This run uses the ASAP7 PDK with modified .lib files. The gates' delay, capacitance and power values were changed, so the results differ from those of the original ASAP7. The other PDK files (.lef, .gds, wire RC) are unchanged.

<file path="src/rtl/life_cell_gen.sv">
// One cell of a Generations-style cellular automaton with programmable B/S rule masks and an output shift chain.
// Optional macro AGE_CNT_EN adds a saturating counter of generations continuously alive.
module life_cell_gen #(
    parameter int unsigned STATES = 2,
    parameter int unsigned SW     = (STATES > 2) ? $clog2(STATES) : 1,
    parameter int unsigned CNT_W  = 8
) (
    input  logic             clk,
    input  logic             reset,
    input  logic             run,
    input  logic [7:0]       nbr,
    input  logic             load_in,
    input  logic [SW-1:0]    in_data,
    input  logic             rule_we,
    input  logic [8:0]       rule_birth,
    input  logic [8:0]       rule_survive,
    input  logic             load_out,
    input  logic             shift,
    input  logic [SW-1:0]    prev_out_data,
    output logic [SW-1:0]    out_data,
    output logic [SW-1:0]    state,
    output logic             alive,
    output logic [CNT_W-1:0] age
);

    localparam logic [SW-1:0] ST_DEAD   = '0;
    localparam logic [SW-1:0] ST_ALIVE  = SW'(1);
    localparam logic [SW-1:0] ST_LAST   = SW'(STATES - 1);
    localparam logic [SW-1:0] ST_DYING0 = (STATES > 2) ? SW'(2) : '0;

    logic [3:0]    count;
    logic [SW-1:0] state_d;
    logic [SW-1:0] out_d;
    logic [8:0]    birth_q;
    logic [8:0]    survive_q;

    // Number of live neighbours, 0..8
    always_comb begin
        count = '0;
        for (int i = 0; i < 8; i++) begin
            count = count + 4'(nbr[i]);
        end
    end

    // Next cell state and next output-chain stage; run beats load_in, load_out beats shift
    always_comb begin
        state_d = state;
        out_d   = out_data;
        if (run) begin
            if (state == ST_DEAD) begin
                state_d = birth_q[count] ? ST_ALIVE : ST_DEAD;
            end else if (state == ST_ALIVE) begin
                state_d = survive_q[count] ? ST_ALIVE : ST_DYING0;
            end else begin
                state_d = (state == ST_LAST) ? ST_DEAD : state + SW'(1);
            end
        end else if (load_in) begin
            state_d = (32'(in_data) >= STATES) ? ST_DEAD : in_data;
        end
        if (load_out) begin
            out_d = state;
        end else if (shift) begin
            out_d = prev_out_data;
        end
    end

    // Registers; alive is kept as its own flop so neighbours see a clean register output
    always_ff @(posedge clk) begin
        if (reset) begin
            state     <= ST_DEAD;
            alive     <= 1'b0;
            out_data  <= '0;
            birth_q   <= 9'h008;
            survive_q <= 9'h00C;
        end else begin
            state    <= state_d;
            alive    <= (state_d == ST_ALIVE);
            out_data <= out_d;
            if (rule_we) begin
                birth_q   <= rule_birth;
                survive_q <= rule_survive;
            end
        end
    end

`ifdef AGE_CNT_EN
    logic [CNT_W-1:0] age_q;
    logic [CNT_W-1:0] age_d;

    // Count only alive-to-alive generations, saturating; anything else restarts at zero
    always_comb begin
        age_d = age_q;
        if (run) begin
            if ((state == ST_ALIVE) && (state_d == ST_ALIVE)) begin
                age_d = (&age_q) ? age_q : age_q + CNT_W'(1);
            end else begin
                age_d = '0;
            end
        end else if (load_in) begin
            age_d = '0;
        end
    end

    always_ff @(posedge clk) begin
        if (reset) begin
            age_q <= '0;
        end else begin
            age_q <= age_d;
        end
    end

    assign age = age_q;
`else
    assign age = '0;
`endif

endmodule

</file>
<file path="config.mk">
export PLATFORM = asap7
export DESIGN_NAME = life_cell_gen
export DESIGN_NICKNAME = d
export VERILOG_FILES = /design/src/rtl/life_cell_gen.sv
export SDC_FILE = /design/constraint.sdc
export NUM_CORES = 1
export LEC_CHECK = 0
export ABC_AREA = 1
export BC_NLDM_LIB_FILES = /design/modified/asap7sc7p5t_AO_RVT_FF_nldm_211120.lib /design/modified/asap7sc7p5t_INVBUF_RVT_FF_nldm_220122.lib /design/modified/asap7sc7p5t_OA_RVT_FF_nldm_211120.lib /design/modified/asap7sc7p5t_SIMPLE_RVT_FF_nldm_211120.lib /design/modified/asap7sc7p5t_SEQ_RVT_FF_nldm_220123.lib
export BUFFER_PORTS_ARGS = -buffer_cell BUFx2_ASAP7_75t_R
export CAP_MARGIN = 15
export CORE_AREA = 1 1 8 6.1
export CORNER = BC
export DETAILED_ROUTE_END_ITERATION = 6
export DIE_AREA = 0 0 9 7.1
export GPL_TIMING_DRIVEN = 0
export PLACE_DENSITY = 0.85
export SLEW_MARGIN = 20
export SYNTH_ARGS = -nofsm -noshare
export SYNTH_HDL_FRONTEND = slang
export SYNTH_SLANG_ARGS = --single-unit
</file>
<file path="constraint.sdc">
# times in ps, capacitances in fF
create_clock -name clk -period 490 [get_ports clk]
set_input_delay 0 -clock clk [delete_from_list [all_inputs] [get_ports clk]]
set_output_delay 0 -clock clk [all_outputs]
set_load 3 [all_outputs]
</file>
<file path="asap7_excerpts/config.mk">
# Excerpt of asap7/config.mk
# A value set with ?= is a default, which the design's own settings replace.
export DONT_USE_CELLS          = *x1p*_ASAP7* *xp*_ASAP7*
export DONT_USE_CELLS          += SDF* ICG*
export IO_PLACER_H             ?= M4
export IO_PLACER_V             ?= M5
export MIN_ROUTING_LAYER       ?= M2
export MIN_CLK_ROUTING_LAYER   ?= M4
export MAX_ROUTING_LAYER       ?= M7
</file>
<file path="asap7_excerpts/tech.lef">
# Excerpt of asap7/lef/asap7_tech_1x_201209.lef
LAYER M1
  TYPE ROUTING ;
  DIRECTION VERTICAL ;
  PITCH 0.036 ;
  WIDTH 0.018 ;
END M1
LAYER M2
  TYPE ROUTING ;
  DIRECTION HORIZONTAL ;
  WIDTH 0.018 ;
  PITCH 0.045 0.036 ;
END M2
LAYER M3
  TYPE ROUTING ;
  DIRECTION VERTICAL ;
  PITCH 0.036 ;
  WIDTH 0.018 ;
END M3
LAYER M4
  TYPE ROUTING ;
  DIRECTION HORIZONTAL ;
  PITCH 0.048 ;
  WIDTH 0.024 ;
END M4
LAYER M5
  TYPE ROUTING ;
  DIRECTION VERTICAL ;
  PITCH 0.048 ;
  WIDTH 0.024 ;
END M5
LAYER M6
  TYPE ROUTING ;
  DIRECTION HORIZONTAL ;
  PITCH 0.064 ;
  WIDTH 0.032 ;
END M6
LAYER M7
  TYPE ROUTING ;
  DIRECTION VERTICAL ;
  PITCH 0.064 ;
  WIDTH 0.032 ;
  TYPE ROUTING ;
  DIRECTION VERTICAL ;
END M7
# Excerpt of asap7/lef/asap7sc7p5t_28_R_1x_220121a.lef
SITE asap7sc7p5t
  CLASS CORE ;
  SIZE 0.054 BY 0.270 ;
END asap7sc7p5t
</file>
<file path="asap7_excerpts/setRC.tcl">
# Excerpt of asap7/setRC.tcl
# kohm/um and fF/um, for estimates until the routed wires are extracted.
set_layer_rc -layer M2 -resistance 4.62311E-02 -capacitance 1.84542E-01
set_layer_rc -layer M3 -resistance 3.63251E-02 -capacitance 1.53955E-01
set_layer_rc -layer M4 -resistance 2.03083E-02 -capacitance 1.89434E-01
set_layer_rc -layer M5 -resistance 1.93005E-02 -capacitance 1.71593E-01
set_layer_rc -layer M6 -resistance 1.18619E-02 -capacitance 1.76146E-01
set_layer_rc -layer M7 -resistance 1.25311E-02 -capacitance 1.47030E-01
set_wire_rc -signal -resistance 3.23151E-02 -capacitance 1.73323E-01
set_wire_rc -clock -resistance 5.13971E-02 -capacitance 1.44549E-01
</file>
<file path="asap7_excerpts/modified/cells.lib">
/* modified .lib: these are not the original PDK's values */
/* An excerpt, not the whole library; the values are the modified ones that the flow read. Cells:
   for some kinds of gate, the type with the most total area after synthesis. It also covers part of
   the worst setup path after synthesis. Some of that path's arcs have their delay table, with only
   the index points near the path's slews and loads. Where several tables fit an arc's edges, the
   slowest sets its delay; tables that set no delay on this path are left out. The other tables are
   samples, cut to their first index points. All files have the units and conditions of the first.
   Other cells, attributes and tables are omitted. */
/* /design/modified/asap7sc7p5t_AO_RVT_FF_nldm_211120.lib (modified) */
library (asap7sc7p5t_AO_RVT_FF_nldm_211120) {
  delay_model : table_lookup;
  capacitive_load_unit (1,ff);
  leakage_power_unit : "1pW";
  time_unit : "1ps";
  voltage_unit : "1V";
  nom_voltage : 0.77;
  lu_table_template (delay_template_7x7_x1) {
    variable_1 : input_net_transition;
    variable_2 : total_output_net_capacitance;
  }
  power_lut_template (power_template_7x7_x1) {
    variable_1 : input_transition_time;
    variable_2 : total_output_net_capacitance;
  }
  cell (AOI21x1_ASAP7_75t_R) {
    area : 0.11664;
    leakage_power () {
      value : 179.36;
    }
    pin (Y) {
      direction : output;
      function : "(!A1 * !B) + (!A2 * !B)";
      timing () {
        related_pin : "A2";
        timing_sense : negative_unate;
        timing_type : combinational;
        cell_rise (delay_template_7x7_x1) {
          index_1 ("10, 20");
          index_2 ("0.36, 0.72");
          values ( \
            "9.00804, 10.1795", \
            "10.8981, 12.278" \
          );
        }
      }
      internal_power () {
        related_pin : "B";
        when : "(!A1 * !A2)";
        rise_power (power_template_7x7_x1) {
          index_1 ("5, 10, 20");
          index_2 ("0.36, 0.72");
          values ( \
            "0.269584, 0.273553", \
            "0.265047, 0.267249", \
            "0.268571, 0.269358" \
          );
        }
      }
    }
    pin (A1) {
      direction : input;
      capacitance : 1.11581;
      rise_capacitance : 1.10095;
      fall_capacitance : 1.11581;
    }
    pin (A2) {
      direction : input;
      capacitance : 0.980793;
      rise_capacitance : 0.979956;
      fall_capacitance : 0.980793;
    }
    pin (B) {
      direction : input;
      capacitance : 1.11746;
      rise_capacitance : 1.11746;
      fall_capacitance : 1.11522;
    }
  }
}
/* /design/modified/asap7sc7p5t_INVBUF_RVT_FF_nldm_220122.lib (modified) */
library (asap7sc7p5t_INVBUF_RVT_FF_nldm_211120) {
  lu_table_template (delay_template_7x7_x1) {
    variable_1 : input_net_transition;
    variable_2 : total_output_net_capacitance;
  }
  cell (BUFx2_ASAP7_75t_R) {
    area : 0.0729;
    leakage_power () {
      value : 128.728;
    }
    pin (Y) {
      direction : output;
      function : "A";
      timing () {
        related_pin : "A";
        timing_sense : positive_unate;
        timing_type : combinational;
        cell_rise (delay_template_7x7_x1) {
          index_1 ("5, 10, 20");
          index_2 ("1.44, 2.88, 5.76");
          values ( \
            "11.8064, 13.9341, 17.7071", \
            "13.225, 15.3473, 19.1227", \
            "15.7391, 17.8482, 21.6139" \
          );
        }
      }
    }
    pin (A) {
      direction : input;
      capacitance : 0.455863;
      rise_capacitance : 0.455863;
      fall_capacitance : 0.455598;
    }
  }
  cell (INVx1_ASAP7_75t_R) {
    area : 0.04374;
    leakage_power () {
      value : 42.0749;
    }
    pin (Y) {
      direction : output;
      function : "!A";
      timing () {
        related_pin : "A";
        timing_sense : negative_unate;
        timing_type : combinational;
        cell_rise (delay_template_7x7_x1) {
          index_1 ("20, 40");
          index_2 ("0.72, 1.44, 2.88");
          values ( \
            "7.90457, 10.5147, 14.6276", \
            "10.5402, 14.0014, 19.511" \
          );
        }
      }
    }
    pin (A) {
      direction : input;
      capacitance : 0.567484;
      rise_capacitance : 0.567453;
      fall_capacitance : 0.567484;
    }
  }
}
/* /design/modified/asap7sc7p5t_OA_RVT_FF_nldm_211120.lib (modified) */
library (asap7sc7p5t_OA_RVT_FF_nldm_211120) {
  lu_table_template (delay_template_7x7_x1) {
    variable_1 : input_net_transition;
    variable_2 : total_output_net_capacitance;
  }
  cell (OA21x2_ASAP7_75t_R) {
    area : 0.10206;
    leakage_power () {
      value : 292.431;
    }
    pin (Y) {
      direction : output;
      function : "(A1 * B) + (A2 * B)";
    }
    pin (A1) {
      direction : input;
      capacitance : 0.550338;
      rise_capacitance : 0.543007;
      fall_capacitance : 0.550338;
    }
    pin (A2) {
      direction : input;
      capacitance : 0.577156;
      rise_capacitance : 0.577156;
      fall_capacitance : 0.577095;
    }
    pin (B) {
      direction : input;
      capacitance : 0.566326;
      rise_capacitance : 0.566326;
      fall_capacitance : 0.560034;
    }
  }
  cell (OAI21x1_ASAP7_75t_R) {
    area : 0.11664;
    pin (Y) {
      direction : output;
      function : "(!A1 * !A2) + (!B)";
      timing () {
        related_pin : "A2";
        timing_sense : negative_unate;
        timing_type : combinational;
        cell_fall (delay_template_7x7_x1) {
          index_1 ("5, 10, 20");
          index_2 ("0.72, 1.44");
          values ( \
            "6.93899, 8.61658", \
            "7.95508, 9.74385", \
            "9.45308, 11.4742" \
          );
        }
      }
      timing () {
        related_pin : "B";
        timing_sense : negative_unate;
        timing_type : combinational;
        when : "(!A1 * A2)";
        cell_rise (delay_template_7x7_x1) {
          index_1 ("10, 20, 40");
          index_2 ("0.72, 1.44");
          values ( \
            "6.52051, 7.99757", \
            "8.48541, 10.4945", \
            "11.1526, 13.8846" \
          );
        }
      }
    }
    pin (A1) {
      direction : input;
      capacitance : 1.1029;
      rise_capacitance : 1.1029;
      fall_capacitance : 1.09018;
    }
    pin (A2) {
      direction : input;
      capacitance : 0.960239;
      rise_capacitance : 0.959073;
      fall_capacitance : 0.960239;
    }
    pin (B) {
      direction : input;
      capacitance : 1.22721;
      rise_capacitance : 1.22666;
      fall_capacitance : 1.22721;
    }
  }
}
/* /design/modified/asap7sc7p5t_SIMPLE_RVT_FF_nldm_211120.lib (modified) */
library (asap7sc7p5t_SIMPLE_RVT_FF_nldm_250407) {
  lu_table_template (delay_template_7x7) {
    variable_1 : input_net_transition;
    variable_2 : total_output_net_capacitance;
  }
  power_lut_template (power_template_7x7) {
    variable_1 : input_transition_time;
    variable_2 : total_output_net_capacitance;
  }
  cell (AND3x1_ASAP7_75t_R) {
    area : 0.08748;
    cell_leakage_power : 147.02;
    leakage_power () {
      value : 147.02;
    }
    pin (Y) {
      direction : output;
      function : "(A * B * C)";
      timing () {
        related_pin : "A";
        timing_sense : positive_unate;
        timing_type : combinational;
        cell_rise (delay_template_7x7) {
          index_1 ("5, 10, 20");
          index_2 ("0.72, 1.44");
          values ( \
            "24.2119, 28.147", \
            "26.1422, 30.0553", \
            "29.9684, 33.9021" \
          );
        }
      }
    }
    pin (A) {
      direction : input;
      capacitance : 0.738254;
      rise_capacitance : 0.737237;
      fall_capacitance : 0.738254;
    }
    pin (B) {
      direction : input;
      capacitance : 0.692065;
      rise_capacitance : 0.692065;
      fall_capacitance : 0.679442;
    }
    pin (C) {
      direction : input;
      capacitance : 0.729321;
      rise_capacitance : 0.729321;
      fall_capacitance : 0.71583;
    }
  }
  cell (FAx1_ASAP7_75t_R) {
    area : 0.20412;
    cell_leakage_power : 199.239;
    leakage_power () {
      value : 199.239;
    }
    pin (CON) {
      direction : output;
      function : "(!A * !B) + (!A * !CI) + (!B * !CI)";
      timing () {
        related_pin : "B";
        timing_sense : negative_unate;
        timing_type : combinational;
        when : "(!A * CI)";
        cell_rise (delay_template_7x7) {
          index_1 ("5, 10");
          index_2 ("1.44, 2.88, 5.76");
          values ( \
            "23.8991, 33.3974, 52.0957", \
            "25.6633, 35.2339, 54.0178" \
          );
        }
      }
    }
    pin (SN) {
      direction : output;
      function : "(A * B * !CI) + (A * !B * CI) + (!A * B * CI) + (!A * !B * !CI)";
    }
    pin (A) {
      direction : input;
      capacitance : 1.55289;
      rise_capacitance : 1.55289;
      fall_capacitance : 1.55146;
    }
    pin (B) {
      direction : input;
      capacitance : 1.7039;
      rise_capacitance : 1.70142;
      fall_capacitance : 1.7039;
    }
    pin (CI) {
      direction : input;
      capacitance : 1.25498;
      rise_capacitance : 1.25327;
      fall_capacitance : 1.25498;
    }
  }
  cell (NAND2x1_ASAP7_75t_R) {
    area : 0.08748;
    cell_leakage_power : 122.678;
    leakage_power () {
      value : 122.678;
    }
    pin (Y) {
      direction : output;
      function : "(!A) + (!B)";
      timing () {
        related_pin : "A";
        timing_sense : negative_unate;
        timing_type : combinational;
        cell_rise (delay_template_7x7) {
          index_1 ("5, 10, 20");
          index_2 ("0.72, 1.44, 2.88");
          values ( \
            "13.416, 16.88, 23.6133", \
            "16.2516, 19.7362, 26.5154", \
            "21.2691, 25.4153, 32.4617" \
          );
        }
      }
    }
    pin (A) {
      direction : input;
      capacitance : 0.960292;
      rise_capacitance : 0.960292;
      fall_capacitance : 0.930326;
    }
    pin (B) {
      direction : input;
      capacitance : 0.961689;
      rise_capacitance : 0.960257;
      fall_capacitance : 0.961689;
    }
  }
  cell (NOR2x1_ASAP7_75t_R) {
    area : 0.08748;
    cell_leakage_power : 53.2126;
    leakage_power () {
      value : 53.2126;
    }
    pin (Y) {
      direction : output;
      function : "(!A * !B)";
      timing () {
        related_pin : "B";
        timing_sense : negative_unate;
        timing_type : combinational;
        cell_fall (delay_template_7x7) {
          index_1 ("10, 20");
          index_2 ("0.72, 1.44, 2.88");
          values ( \
            "8.08686, 10.3424, 14.3403", \
            "10.0437, 13.0262, 17.7957" \
          );
        }
      }
      internal_power () {
        related_pin : "B";
        rise_power (power_template_7x7) {
          index_1 ("5, 10");
          index_2 ("0.72, 1.44, 2.88");
          values ( \
            "0.512844, 0.524696, 0.534228", \
            "0.499667, 0.509495, 0.522448" \
          );
        }
      }
    }
    pin (A) {
      direction : input;
      capacitance : 0.936918;
      rise_capacitance : 0.905365;
      fall_capacitance : 0.936918;
    }
    pin (B) {
      direction : input;
      capacitance : 0.949603;
      rise_capacitance : 0.949603;
      fall_capacitance : 0.947918;
    }
  }
  cell (TIELOx1_ASAP7_75t_R) {
    area : 0.04374;
    cell_leakage_power : 3.22657;
    leakage_power () {
      value : 3.22657;
    }
    pin (L) {
      direction : output;
      function : "0";
    }
  }
  cell (XOR2x2_ASAP7_75t_R) {
    area : 0.16038;
    cell_leakage_power : 346.984;
    leakage_power () {
      value : 346.984;
    }
    pin (Y) {
      direction : output;
      function : "(A * !B) + (!A * B)";
      timing () {
        related_pin : "A";
        timing_sense : non_unate;
        timing_type : combinational;
        cell_rise (delay_template_7x7) {
          index_1 ("5, 10, 20");
          index_2 ("1.44, 2.88, 5.76");
          values ( \
            "25.1139, 27.9245, 32.7092", \
            "26.7091, 29.5243, 34.3079", \
            "29.4835, 32.3011, 37.0877" \
          );
        }
      }
    }
    pin (A) {
      direction : input;
      capacitance : 0.816577;
      rise_capacitance : 0.75335;
      fall_capacitance : 0.816577;
    }
    pin (B) {
      direction : input;
      capacitance : 0.887027;
      rise_capacitance : 0.887027;
      fall_capacitance : 0.881664;
    }
  }
}
/* /design/modified/asap7sc7p5t_SEQ_RVT_FF_nldm_220123.lib (modified) */
library (asap7sc7p5t_SEQ_RVT_FF_nldm_220123) {
  lu_table_template (delay_template_7x7) {
    variable_1 : input_net_transition;
    variable_2 : total_output_net_capacitance;
  }
  power_lut_template (passive_power_template_7x1) {
    variable_1 : input_transition_time;
  }
  cell (DFFHQNx1_ASAP7_75t_R) {
    area : 0.2916;
    leakage_power () {
      value : 212.484;
    }
    pin (QN) {
      direction : output;
      function : "IQN";
      timing () {
        related_pin : "CLK";
        timing_sense : non_unate;
        timing_type : rising_edge;
        cell_rise (delay_template_7x7) {
          index_1 ("5, 10");
          index_2 ("0.72, 1.44, 2.88");
          values ( \
            "43.2063, 47.4703, 54.4421", \
            "45.2196, 49.4327, 56.4124" \
          );
        }
      }
    }
    pin (CLK) {
      direction : input;
      capacitance : 0.600311;
      rise_capacitance : 0.595066;
      fall_capacitance : 0.600311;
      internal_power () {
        when : "(!D * !QN)";
        fall_power (passive_power_template_7x1) {
          index_1 ("5, 10, 20");
          values ( \
            "0.394167, 0.390985, 0.388153" \
          );
        }
      }
    }
    pin (D) {
      direction : input;
      capacitance : 0.714552;
      rise_capacitance : 0.714552;
      fall_capacitance : 0.712144;
    }
    ff (IQN,IQNN) {
      clocked_on : "CLK";
      next_state : "!D";
    }
  }
}
</file>
# results with the modified .lib
== Cells and area after synthesis, for the excerpt's cell types ==
{| class="wikitable"
|+ Cells by type
! cell type !! count !! area (um^2)
|-
| DFFHQNx1 || 20 || 5.832
|-
| NOR2x1 || 25 || 2.187
|-
| AOI21x1 || 16 || 1.866
|-
| OA21x2 || 18 || 1.837
|-
| OAI21x1 || 11 || 1.283
|-
| INVx1 || 26 || 1.137
|-
| BUFx2 || 14 || 1.021
|-
| FAx1 || 4 || 0.816
|-
| XOR2x2 || 2 || 0.321
|-
| AND3x1 || 1 || 0.087
|-
| NAND2x1 || 1 || 0.087
|-
| TIELOx1 || 1 || 0.044
|-
| other types (7) || 15 || 1.531
|-
| total || 154 || 18.050
|}

== Slew, load and delay along the worst setup path after synthesis ==
No wires, ideal clock.

* Path kind: input to register
* Arrival at the input port: 0.0 ps

{| class="wikitable"
|+ Arcs
! cell type !! pins !! transitions !! input transition (ps) !! output load (fF) !! cell delay (ps) !! output arrival (ps)
|-
| INVx1 || A->Y || rise->fall || 0.0 || 1.70 || 4.9 || 4.9
|-
| FAx1 || B->CON || fall->rise || 8.1 || 2.24 || 30.3 || 35.3
|-
| FAx1 || CON->SN || rise->fall || 51.7 || 1.25 || 23.0 || 58.2
|-
| FAx1 || CI->CON || fall->rise || 33.2 || 0.57 || 25.9 || 84.1
|-
| FAx1 || CON->SN || rise->fall || 37.3 || 0.57 || 16.0 || 100.2
|-
| INVx1 || A->Y || fall->rise || 30.8 || 1.25 || 11.6 || 111.8
|-
| FAx1 || CI->SN || rise->rise || 14.0 || 2.62 || 64.9 || 176.7
|-
| NOR2x1 || A->Y || rise->fall || 71.9 || 1.38 || 23.5 || 200.2
|-
| INVx1 || A->Y || fall->rise || 26.8 || 0.95 || 9.7 || 209.9
|-
| NOR2x1 || B->Y || rise->fall || 11.6 || 1.69 || 11.5 || 221.4
|-
| NOR2x1 || B->Y || fall->rise || 25.1 || 3.02 || 20.4 || 241.8
|-
| INVx1 || A->Y || rise->fall || 27.8 || 2.45 || 13.3 || 255.2
|-
| OAI21x1 || B->Y || fall->rise || 16.6 || 0.95 || 8.4 || 263.5
|-
| NOR2x1 || B->Y || rise->fall || 18.4 || 1.09 || 11.2 || 274.8
|-
| OAI21x1 || A1->Y || fall->rise || 12.1 || 0.96 || 11.7 || 286.4
|-
| OAI21x1 || A2->Y || rise->fall || 14.5 || 0.98 || 9.3 || 295.7
|-
| AOI21x1 || A2->Y || fall->rise || 13.0 || 0.71 || 10.8 || 306.5
|}

* Arrival: 306.5 ps
* Required time: 471.2 ps
* Path slack: 164.7 ps

# results with the modified .lib
==> results.toml <==
[clock_tree]
clock_sink_count = 20
cts_made_buffers = 3
root_buffer = "BUFx2"
cts_resized = 0
cts_tree = "built"
htree_levels = 1
path_clk_slew_ps = 27
clockBufferDepth = 2
clk_latency_ps = 32

[setup_path]
r2r_cells = 8
max_stage_delay_ps = 70
path_buf_inv = 6
crit_slowest_cell = "FAx1"
crit_family = "adder cells"
startpoint_type = "input pin"
crit_chain = "BUFx2 -> INVx1 -> FAx1 -> FAx1 -> INVx1 -> FAx1 -> NOR2x1 -> INVx1 -> NOR2x1 -> NOR2x1 -> INVx1 -> OAI21x1 -> NOR2x1 -> OAI21x1 -> OAI21x1 -> AOI21x1 -> BUFx2"
worstReg2RegStart = "birth_q[5]"
path_max_fanout = 3
critical_path.endpoint_type = "flip-flop"
r2r_slack_ps = 330
criticalPathCategory = "in2reg"
r2r-end = "alive"
critPathRequiredTime_ps = 514
cp.arrival_ps = 353

[final_layout]
regArea_sq_um = 5.832
multi_input_area_sq_um = 9.871
drive_gt1_share_pct = 52.90
nets = 299
antenna_cells = 0
n_fill_cell = 165
area_delta_synth_final_pct = 47.01
stdcell_count = 295

[logic_synthesis]
synth_seq_cells = 20
netlist-cell-type-count = 19
ys_seq_area_share_pct = 32.31
netlist_area_sq_um = 18.05
synth.area.top_cells = "DFFHQNx1 (32%), NOR2x1 (12%), AOI21x1 (10%)"
yosys_warnings = 1
syn_avg_cell_area_sq_um = 0.1172
netlist_instances = 154
yosys.area.top_type_share_pct = 32.31
yosysTopAreaCell = "DFFHQNx1"

[detailed_routing]
first_pass_iters = 2
routed_wl_um = 376
detail-route-antenna-nets = 0
top_layer = "M5"
drt-vias-per-instance = 5.329
m2_length_um = 127
dr_wl_m3_um = 190
dr_wl_m4_um = 39
drc = 0
first_iter_violations = 14
wl_per_cell_um = 1.275
vias = 1572

[global_routing]
overflow = 0
grt_pass1_wl_um = 664
grt_pass1_vias = 1746
grt_usage_pct = 8.038
grt_max_degree = 12

[timing]
finalHoldViolations = 0
period_minus_slack_ps = 329.2
fmax_mhz = 3037
timing.hold.ws_ps = 0.3948
max_slew_margin_pct = 74.78
setup_viol = 0
tightest_slew_ps = 80.69
finalCritPeriodShare_pct = 67.19
setup_tns_ps = 0
maxSlewViolCount = 0
rsz0062_at_grt = "false"
clock_skew_ps = 2.591

[placement]
place.gp.congestion = 0.5461
place.port_buffers = 36
place_hpwl_um = 280.4
placedCellCount = 233

[pwr]
combinationalPowerShare_pct = 57.5
switching_share_pct = 50.84
power_switching_mw = 0.07968
power.density_nw_per_um2 = 5906
power_frac_seq_pct = 24.7
ir_drop_uv = 2225
p_clk_share_pct = 17.8
leakagePower_nw = 23.80
intPower_mw = 0.07702

[die]
ios = 46
die-area_sq_um = 63.90
die_y_um = 7.100
start_util_pct = 53.32
fp-row-count = 18
die_w_um = 9
core-area_sq_um = 33.85

[run]
cap_viol_max_count = 0

[min_path]
min-delay-start = "prev_out_data"
hold_path_class = "in2reg"
hold_path_depth = 3
min_to = "out_data"

[outcome]
status = "complete, no violations"
metrics by stage:
| step | utilization [%] | instance area (sq um) | setup WS (ps) | total power, mW |
|---|---|---|---|---|
| after detailed placement | 65.07 | 22.03 | 127.5 | 0.1220 |
| after floorplan | - | 18.36 | 164.7 | 0.1098 |
| after global routing | 78.38 | 26.54 | 139.1 | 0.1632 |
| after global placement | 65.07 | 22.03 | 137.1 | 0.1203 |
| final | 78.38 | 26.54 | 160.8 | 0.1567 |
| after CTS | 78.38 | 26.54 | 158.4 | 0.1562 |
worst max-delay path by stage:
stage / slack (ps) / from / cells past startpoint / endpoint
detailed placement: 128 / nbr[1] / 16 / alive
CTS: 158 / nbr[1] / 17 / alive
floorplan: 165 / nbr[1] / 15 / alive
global route: 139 / nbr[1] / 17 / alive
finish: 161 / nbr[1] / 17 / alive
global placement: 137 / nbr[1] / 16 / alive
flip-flops by register name (all words and copies together) (netlist names):
signal,cells
alive,1
birth_q,9
survive_q,9
out_data,1
what timing repair did:
| item | in CTS | in global routing |
|---|---|---|
| hold buffers | 58 | 0 |
| setup buffers | 0 | 0 |
| endpoints found under the hold margin | 20 | 0 |
cells in the mapped netlist, drive strengths merged:
cell type,instances
INV,27
NOR2,26
DFFHQN,20
OA21,18
AOI21,16
BUF,15
OAI21,11
AO21,9
FA,4
XOR2,2
AND3,1
AOI211,1
NAND2,1
OA211,1
TIELO,1
XNOR2,1
worst reg2reg max path, stage by stage (launching register included):
cell and delay [ps]:
DFFHQNx1 58, NOR2x1 13, NOR2x1 13, OAI21x1 12, NOR2x1 12, OAI21x1 12
OAI21x1 10, AOI21x1 10, BUFx2 13
metal layers:
metal / global-route usage (%) / vias to the layer above
M7: 0 / -
M6: 0 / 0
M5: 3.453 / 0
M4: 2.781 / 26
M3: 17.66 / 84
M2: 15.20 / 791
M1: - / 671
area by class of cell:
class,instances,share of cell area [%]
multi-input cells,91,37.20
repair buffers,94,25.82
flip-flops and latches,20,21.98
inverters,27,4.505
plain buffers,15,4.176
well taps,36,3.956
tie cells,8,1.319
clock buffers,3,0.8242
clock inverters,1,0.2198
power groups by stage:
stage                     clock network, mW  registers, mW  logic (mW)
after floorplan                           0         0.0396      0.0703
after global placement                    0         0.0398      0.0804
after detailed placement                  0         0.0399      0.0821
after CTS                            0.0276         0.0387      0.0900
after global routing                 0.0289         0.0390      0.0953
final                                0.0279         0.0387      0.0901
cells in the final DEF (no fill, tap or decap), drive strengths merged:
cell / instances
NAND2: 1
INV: 28
FA: 4
AOI21: 16
TIELO: 8
OA21: 18
OAI21: 11
AO21: 9
DFFHQN: 20
XOR2: 2
AOI211: 1
NOR2: 26
OA211: 1
AND3: 1
XNOR2: 1
BUF: 112
logic make-up after synthesis:
family,Yosys count,synth area share [%]
AO/OA/AOI/OAI,56,33.60
XOR/XNOR,3,2.666
adder cells (fa/ha/maj),4,4.523
buffers and inverters,42,12.76
flip-flops,20,32.31
other,1,0.2423
AND/OR/NAND/NOR,28,13.89
No activity file was read; power rests on OpenSTA's default activity.
